===== src/rtl/ccm_ctr_fake_aes.sv =====
// CCM counter-mode keystream generator. Counter blocks are built from the flag and nonce fields plus a block counter.
// Each block then runs through a fixed-latency XOR/rotate stand-in for AES.
module ccm_ctr_fake_aes #(
  parameter int WIDTH_KEY            = 128,
  parameter int WIDTH_FLAG           = 8,
  parameter int WIDTH_SECTOR_ID      = 4,
  parameter int WIDTH_FRAME_IDX      = 48,
  parameter int WIDTH_START_SLOT_IDX = 4,
  parameter int WIDTH_ADDRESS        = 8,
  parameter int ROUNDS               = 10
) (
  input  logic                            clk,
  input  logic                            kill,
  input  logic [WIDTH_KEY-1:0]            key_aes,
  input  logic [WIDTH_FLAG-1:0]           ccm_ctr_flag,
  input  logic [WIDTH_SECTOR_ID-1:0]      nonce_sector_id,
  input  logic [WIDTH_FRAME_IDX-1:0]      nonce_frame_id,
  input  logic [WIDTH_START_SLOT_IDX-1:0] nonce_start_slot_idx,
  input  logic [WIDTH_ADDRESS-1:0]        nonce_addr_idx,
  input  logic                            in_stream_idx,
  input  logic                            in_ready,
  output logic                            out_stream_idx,
  output logic [WIDTH_KEY-1:0]            encrypt_ctr_data,
  output logic                            encrypt_en
);

  localparam int WIDTH_COUNTER = WIDTH_KEY - WIDTH_FLAG - WIDTH_SECTOR_ID - WIDTH_FRAME_IDX
                                 - WIDTH_START_SLOT_IDX - WIDTH_ADDRESS;

  logic                     prev_ready;
  logic [WIDTH_COUNTER-1:0] ctr;
  logic [WIDTH_COUNTER-1:0] ctr_next;
  logic [WIDTH_KEY-1:0]     stage [0:ROUNDS];
  logic [ROUNDS:0]          valid;
  logic [ROUNDS:0]          tag;

  function automatic logic [WIDTH_KEY-1:0] fake_round(input logic [WIDTH_KEY-1:0] d,
                                                      input logic [WIDTH_KEY-1:0] k);
    logic [WIDTH_KEY-1:0] x;
    x = d ^ k;
    return {x[WIDTH_KEY-9:0], x[WIDTH_KEY-1:WIDTH_KEY-8]};
  endfunction

  // A request with no request on the previous edge starts a new burst at ctr=1
  always_comb begin
    ctr_next = prev_ready ? ctr + WIDTH_COUNTER'(1) : WIDTH_COUNTER'(1);
  end

  always_ff @(posedge clk or negedge kill) begin
    if (!kill) begin
      prev_ready <= 1'b0;
      ctr        <= '0;
      stage[0]   <= '0;
      valid[0]   <= 1'b0;
      tag[0]     <= 1'b0;
    end else begin
      prev_ready <= in_ready;
      valid[0]   <= in_ready;
      if (in_ready) begin
        ctr      <= ctr_next;
        tag[0]   <= in_stream_idx;
        stage[0] <= {ccm_ctr_flag, nonce_sector_id, nonce_frame_id,
                     nonce_start_slot_idx, nonce_addr_idx, ctr_next};
      end
    end
  end

  always_ff @(posedge clk or negedge kill) begin
    if (!kill) begin
      for (int i = 1; i <= ROUNDS; i++) begin
        stage[i] <= '0;
      end
      valid[ROUNDS:1] <= '0;
      tag[ROUNDS:1]   <= '0;
    end else begin
      for (int i = 1; i <= ROUNDS; i++) begin
        stage[i] <= fake_round(stage[i-1], key_aes);
      end
      valid[ROUNDS:1] <= valid[ROUNDS-1:0];
      tag[ROUNDS:1]   <= tag[ROUNDS-1:0];
    end
  end

  // The output register holds the last block and tag between strobes
  always_ff @(posedge clk or negedge kill) begin
    if (!kill) begin
      encrypt_en       <= 1'b0;
      encrypt_ctr_data <= '0;
      out_stream_idx   <= 1'b0;
    end else begin
      encrypt_en <= valid[ROUNDS];
      if (valid[ROUNDS]) begin
        encrypt_ctr_data <= stage[ROUNDS];
        out_stream_idx   <= tag[ROUNDS];
      end
    end
  end

endmodule


===== config.mk =====
export PLATFORM = asap7
export DESIGN_NAME = ccm_ctr_fake_aes
export DESIGN_NICKNAME = d
export VERILOG_FILES = /design/src/rtl/ccm_ctr_fake_aes.sv
export SDC_FILE = /design/constraint.sdc
export NUM_CORES = 2
export LEC_CHECK = 0
export ABC_AREA = 1
export BUFFER_PORTS_ARGS = -buffer_cell BUFx2_ASAP7_75t_R
export CAP_MARGIN = 15
export CELL_PAD_IN_SITES_DETAIL_PLACEMENT = 1
export CELL_PAD_IN_SITES_GLOBAL_PLACEMENT = 1
export CORE_MARGIN = 1
export CORE_UTILIZATION = 30
export CORNER = WC
export CTS_BUF_LIST = BUFx4_ASAP7_75t_R BUFx8_ASAP7_75t_R BUFx16f_ASAP7_75t_R
export CTS_CLUSTER_DIAMETER = 10
export DETAILED_ROUTE_END_ITERATION = 16
export GPL_TIMING_DRIVEN = 0
export PLACE_DENSITY = 0.54
export SETUP_SLACK_MARGIN = 40.0
export SKIP_LAST_GASP = 1
export SLEW_MARGIN = 20
export SYNTH_ARGS = -nofsm -noshare
export SYNTH_HDL_FRONTEND = slang
export SYNTH_SLANG_ARGS = --single-unit

===== constraint.sdc =====
# times in ps, capacitances in fF
create_clock -name clk -period 530 [get_ports clk]
set_input_delay 0 -clock clk [delete_from_list [all_inputs] [get_ports clk]]
set_output_delay 0 -clock clk [all_outputs]
set_load 3 [all_outputs]

==> results by group <==
Timing
  • Slew margin rel.: 30.6%
  • Max Fclk: 2120 MHz
  • Skew final: 17.3 ps
  • Final setup vio count: 0
  • Minimum clock period after layout: 471 ps
  • Setup tns final: 0 ps
  • Slew Viols, Final: 0
  • Final hold viol count: 0
  • Final period util: 88.8%
  • RSZ-0062 raised after global routing: false
  • Slew @ Worst Pin: 222 ps

Setup path
  • Worst setup SP type: flip-flop
  • Critical Path AT: 568 ps
  • Crit-path leading delay family: simple AND/OR/NAND/NOR gates
  • Buf/Inv on CP: 1
  • Critical Path Sink Type: flip-flop
  • Max incr delay on CP: 127 ps
  • R2R cell count: 8
  • Worst Path Class, Setup: reg -> reg
  • Source of the worst register-to-register timing path: ctr[12]
  • R2R setup slack: 59 ps
  • Critical-path cell list: NOR2x1, NAND2x1, NOR2x2, INVx1, NOR2x2, NAND2x1, OAI21x1, AOI21x1
  • Req. time, crit path: 627 ps
  • Worst-path fanout max: 6
  • Slowest cell on crit path: DFFASRHQNx1
  • RR Endpoint: ctr[47]

Power and ir drop
  • Sw power: 2.15 mW
  • Clock share of power: 26.4%
  • PD cells: 7320 nW/um^2
  • Sw Ratio: 26.1%
  • Comb power frac: 23.7%
  • Static Leak: 9460 nW
  • Power share of the sequential group: 50.0%
  • Int Pwr: 6.09 mW
  • Peak supply drop: 3.48 mV

Floorplanning
  • IO Pins: 334
  • Chip width: 56.6 um
  • Die area: 3210 um^2
  • Die Height: 56.6 um
  • Row cnt: 202
  • Initial Util: 30.1%
  • Core ar.: 2980 um^2

Job
  • Max-cap violation count: 0

Routing
  • 1st-pass router iterations: 4
  • DRT iter0 DRCs: 1,123
  • DR WL/cell: 2.79 um
  • Remaining routing DRC violations: 0
  • Vias: 47,700
  • Post-Route WL: 21,200 um
  • Via density per instance: 6.27
  • Post-route ant nets: 0

Logic synthesis
  • Compound-Gate Fraction of Synth Area: 2.88%
  • Async set-reset flop share out of synthesis: 100%
  • Synth area leader: DFFASRHQNx1
  • Adder-cell area share of the yosys netlist: 0%
  • Main combinational cell family by area after synthesis: XOR/XNOR gates
  • XOR/XNOR Fraction of Synth Area: 22.9%
  • Syn Std Cell Area: 895 um^2
  • Synth unique cells: 30
  • Synth top area cells: DFFASRHQNx1, XNOR2x2, NOR2x1
  • Total number of yosys warnings: 1
  • Mean Syn Cell Area: 0.222 um^2
  • Post-synth top cells: DFFASRHQNx1, XNOR2x2, NOR2x1, AO21x1, INVx1
  • Post-Syn Instances: 4,026
  • FF+latch count, synth: 1,560
  • Yosys top cell area share: 66.1%
  • Register area share after synthesis: 66.1%
  • Area share of and/or/nand/nor cells after synthesis: 5.55%
  • Most common cell in the netlist: DFFASRHQNx1
  • Ys flop type: DFFASRHQNx1

Place
  • IO buf count: 205
  • DP Wirelength: 14,500 um
  • Global placement routability congestion: 0.541
  • Dpl cell area: 1010 um^2

Layout
  • # diodes: 0
  • Nets: 7,123
  • Fin area: 1130 um^2
  • Area growth syn-to-layout: 26.0%
  • Layout cell share with drive strength beyond 1: 42.2%

Global route
  • First-pass GRT wire length: 29,900 um
  • Vias in the first global route: 44,600
  • Gr usage total: 7.85%
  • Gr ovfl total: 0
  • Largest net degree at the start of global routing: 57

Clocking
  • Clock latency on the worst-skew pair: 137 ps
  • Root Driver: BUFx16f
  • Cts bufs inserted: 97
  • CTS tree: built
  • CTS Sinks: 1,560
  • CTS max path bufs: 3
  • Clock transition at the registers of the reported paths: 23 ps
  • H-tree depth: 3

Hold path
  • Hold Path Cell Cnt: 4
  • Hold_sp: key_aes[4]
  • WHS Endpoint: stage[1164]
  • Worst min path class: in -> reg

Run status
  • Status: finished clean
[final cells by class]
class / instances / area [um^2]
Multi-Input combinational cell: 2073 / 281
Clock buffer: 120 / 34.3
Fill cell: 15300 / 1850
Sequential cell: 1560 / 591
Tap cell: 608 / 17.7
Inverter: 202 / 8.92
Tie cell: 1560 / 68.2
Timing Repair Buffer: 1235 / 104
Clock inverter: 55 / 9.20
Buffer: 190 / 14.1
[worst max path at each step]
stage                   from           to  slack, ps  cells after the start
floorplan             ctr[0]      ctr[25]        113                      8
global placement        kill   stage[642]      -5043                      1
detailed placement  in_ready  stage[1399]          4                      6
CTS                  ctr[10]      ctr[46]         40                      7
global route          ctr[8]      ctr[51]         41                      7
finish               ctr[12]      ctr[47]         59                      8
[layout by cell type (no fill, tap or decap), types with 21 or more instances in the layout]
master	count
DFFASRHQNx1	1560
TIEHIx1	1560
BUFx2	1367
XNOR2x2	1280
NOR2x1	323
AO21x1	213
INVx1	197
BUFx16f	109
NAND2x1	81
OAI21x1	27
BUFx24	27
AND2x2	26
AND3x1	21
[metrics by stage]
stage / setup slack [ps] / cells / power, mW / hold WS, ps / utilization (%)
after floorplan: 113 / 5585 / 5.57 / -28.2 / -
after global placement: -5043 / 6398 / 6.09 / 14.3 / 33.5
after detailed placement: 3.66 / 6430 / 6.00 / 14.2 / 33.9
after CTS: 40.5 / 7577 / 8.32 / 0.0352 / 37.8
after global routing: 40.7 / 7603 / 8.52 / 9.51 / 37.9
final: 59.2 / 7603 / 8.26 / 17.2 / 37.9
[tightest hold or removal path, cell delays in order]
cell	delay (ps)
BUFx2	23
BUFx2	29
BUFx2	58
XNOR2x2	61
[metal layers]
layer	part of all wire (%)	track usage, %	routed length (um)
M3	52	17.0	11000
M6	0	0	0
M4	6.1	1.71	1300
M2	40	18.2	8390
M5	2.5	1.40	539
M7	0	0	0
[cell families after synthesis]
kind of cell,count (synthesis)
xor+xnor,1281
compound gates,274
simple gates,518
other cells,1
flops,1560
buf+inv,392
[sequential cells by signal, summed over array words and instances (netlist names)]
name	cells
ctr	55
valid	11
tag	11
out_stream_idx	1
encrypt_ctr_data	128
encrypt_en	1
stage	1353
[power groups by stage]
stage,clock (mW),sequential (mW),combinational (mW)
2_1_floorplan,0,4.12,1.45
3_3_place_gp,0,4.33,1.76
3_5_place_dp,0,4.18,1.81
4_1_cts,2.22,4.13,1.96
5_1_grt,2.30,4.17,2.05
6_report,2.18,4.13,1.95
[what timing repair did]
action                                 in CTS  in global routing
gates cloned                                0                  8
setup buffers                               7                 18
hold buffers                              965                  0
setup endpoints to repair                   4                252
endpoints found under the hold margin    1709                  0
pin swaps                                   0                  0
Power figures use the tool's default switching activity.
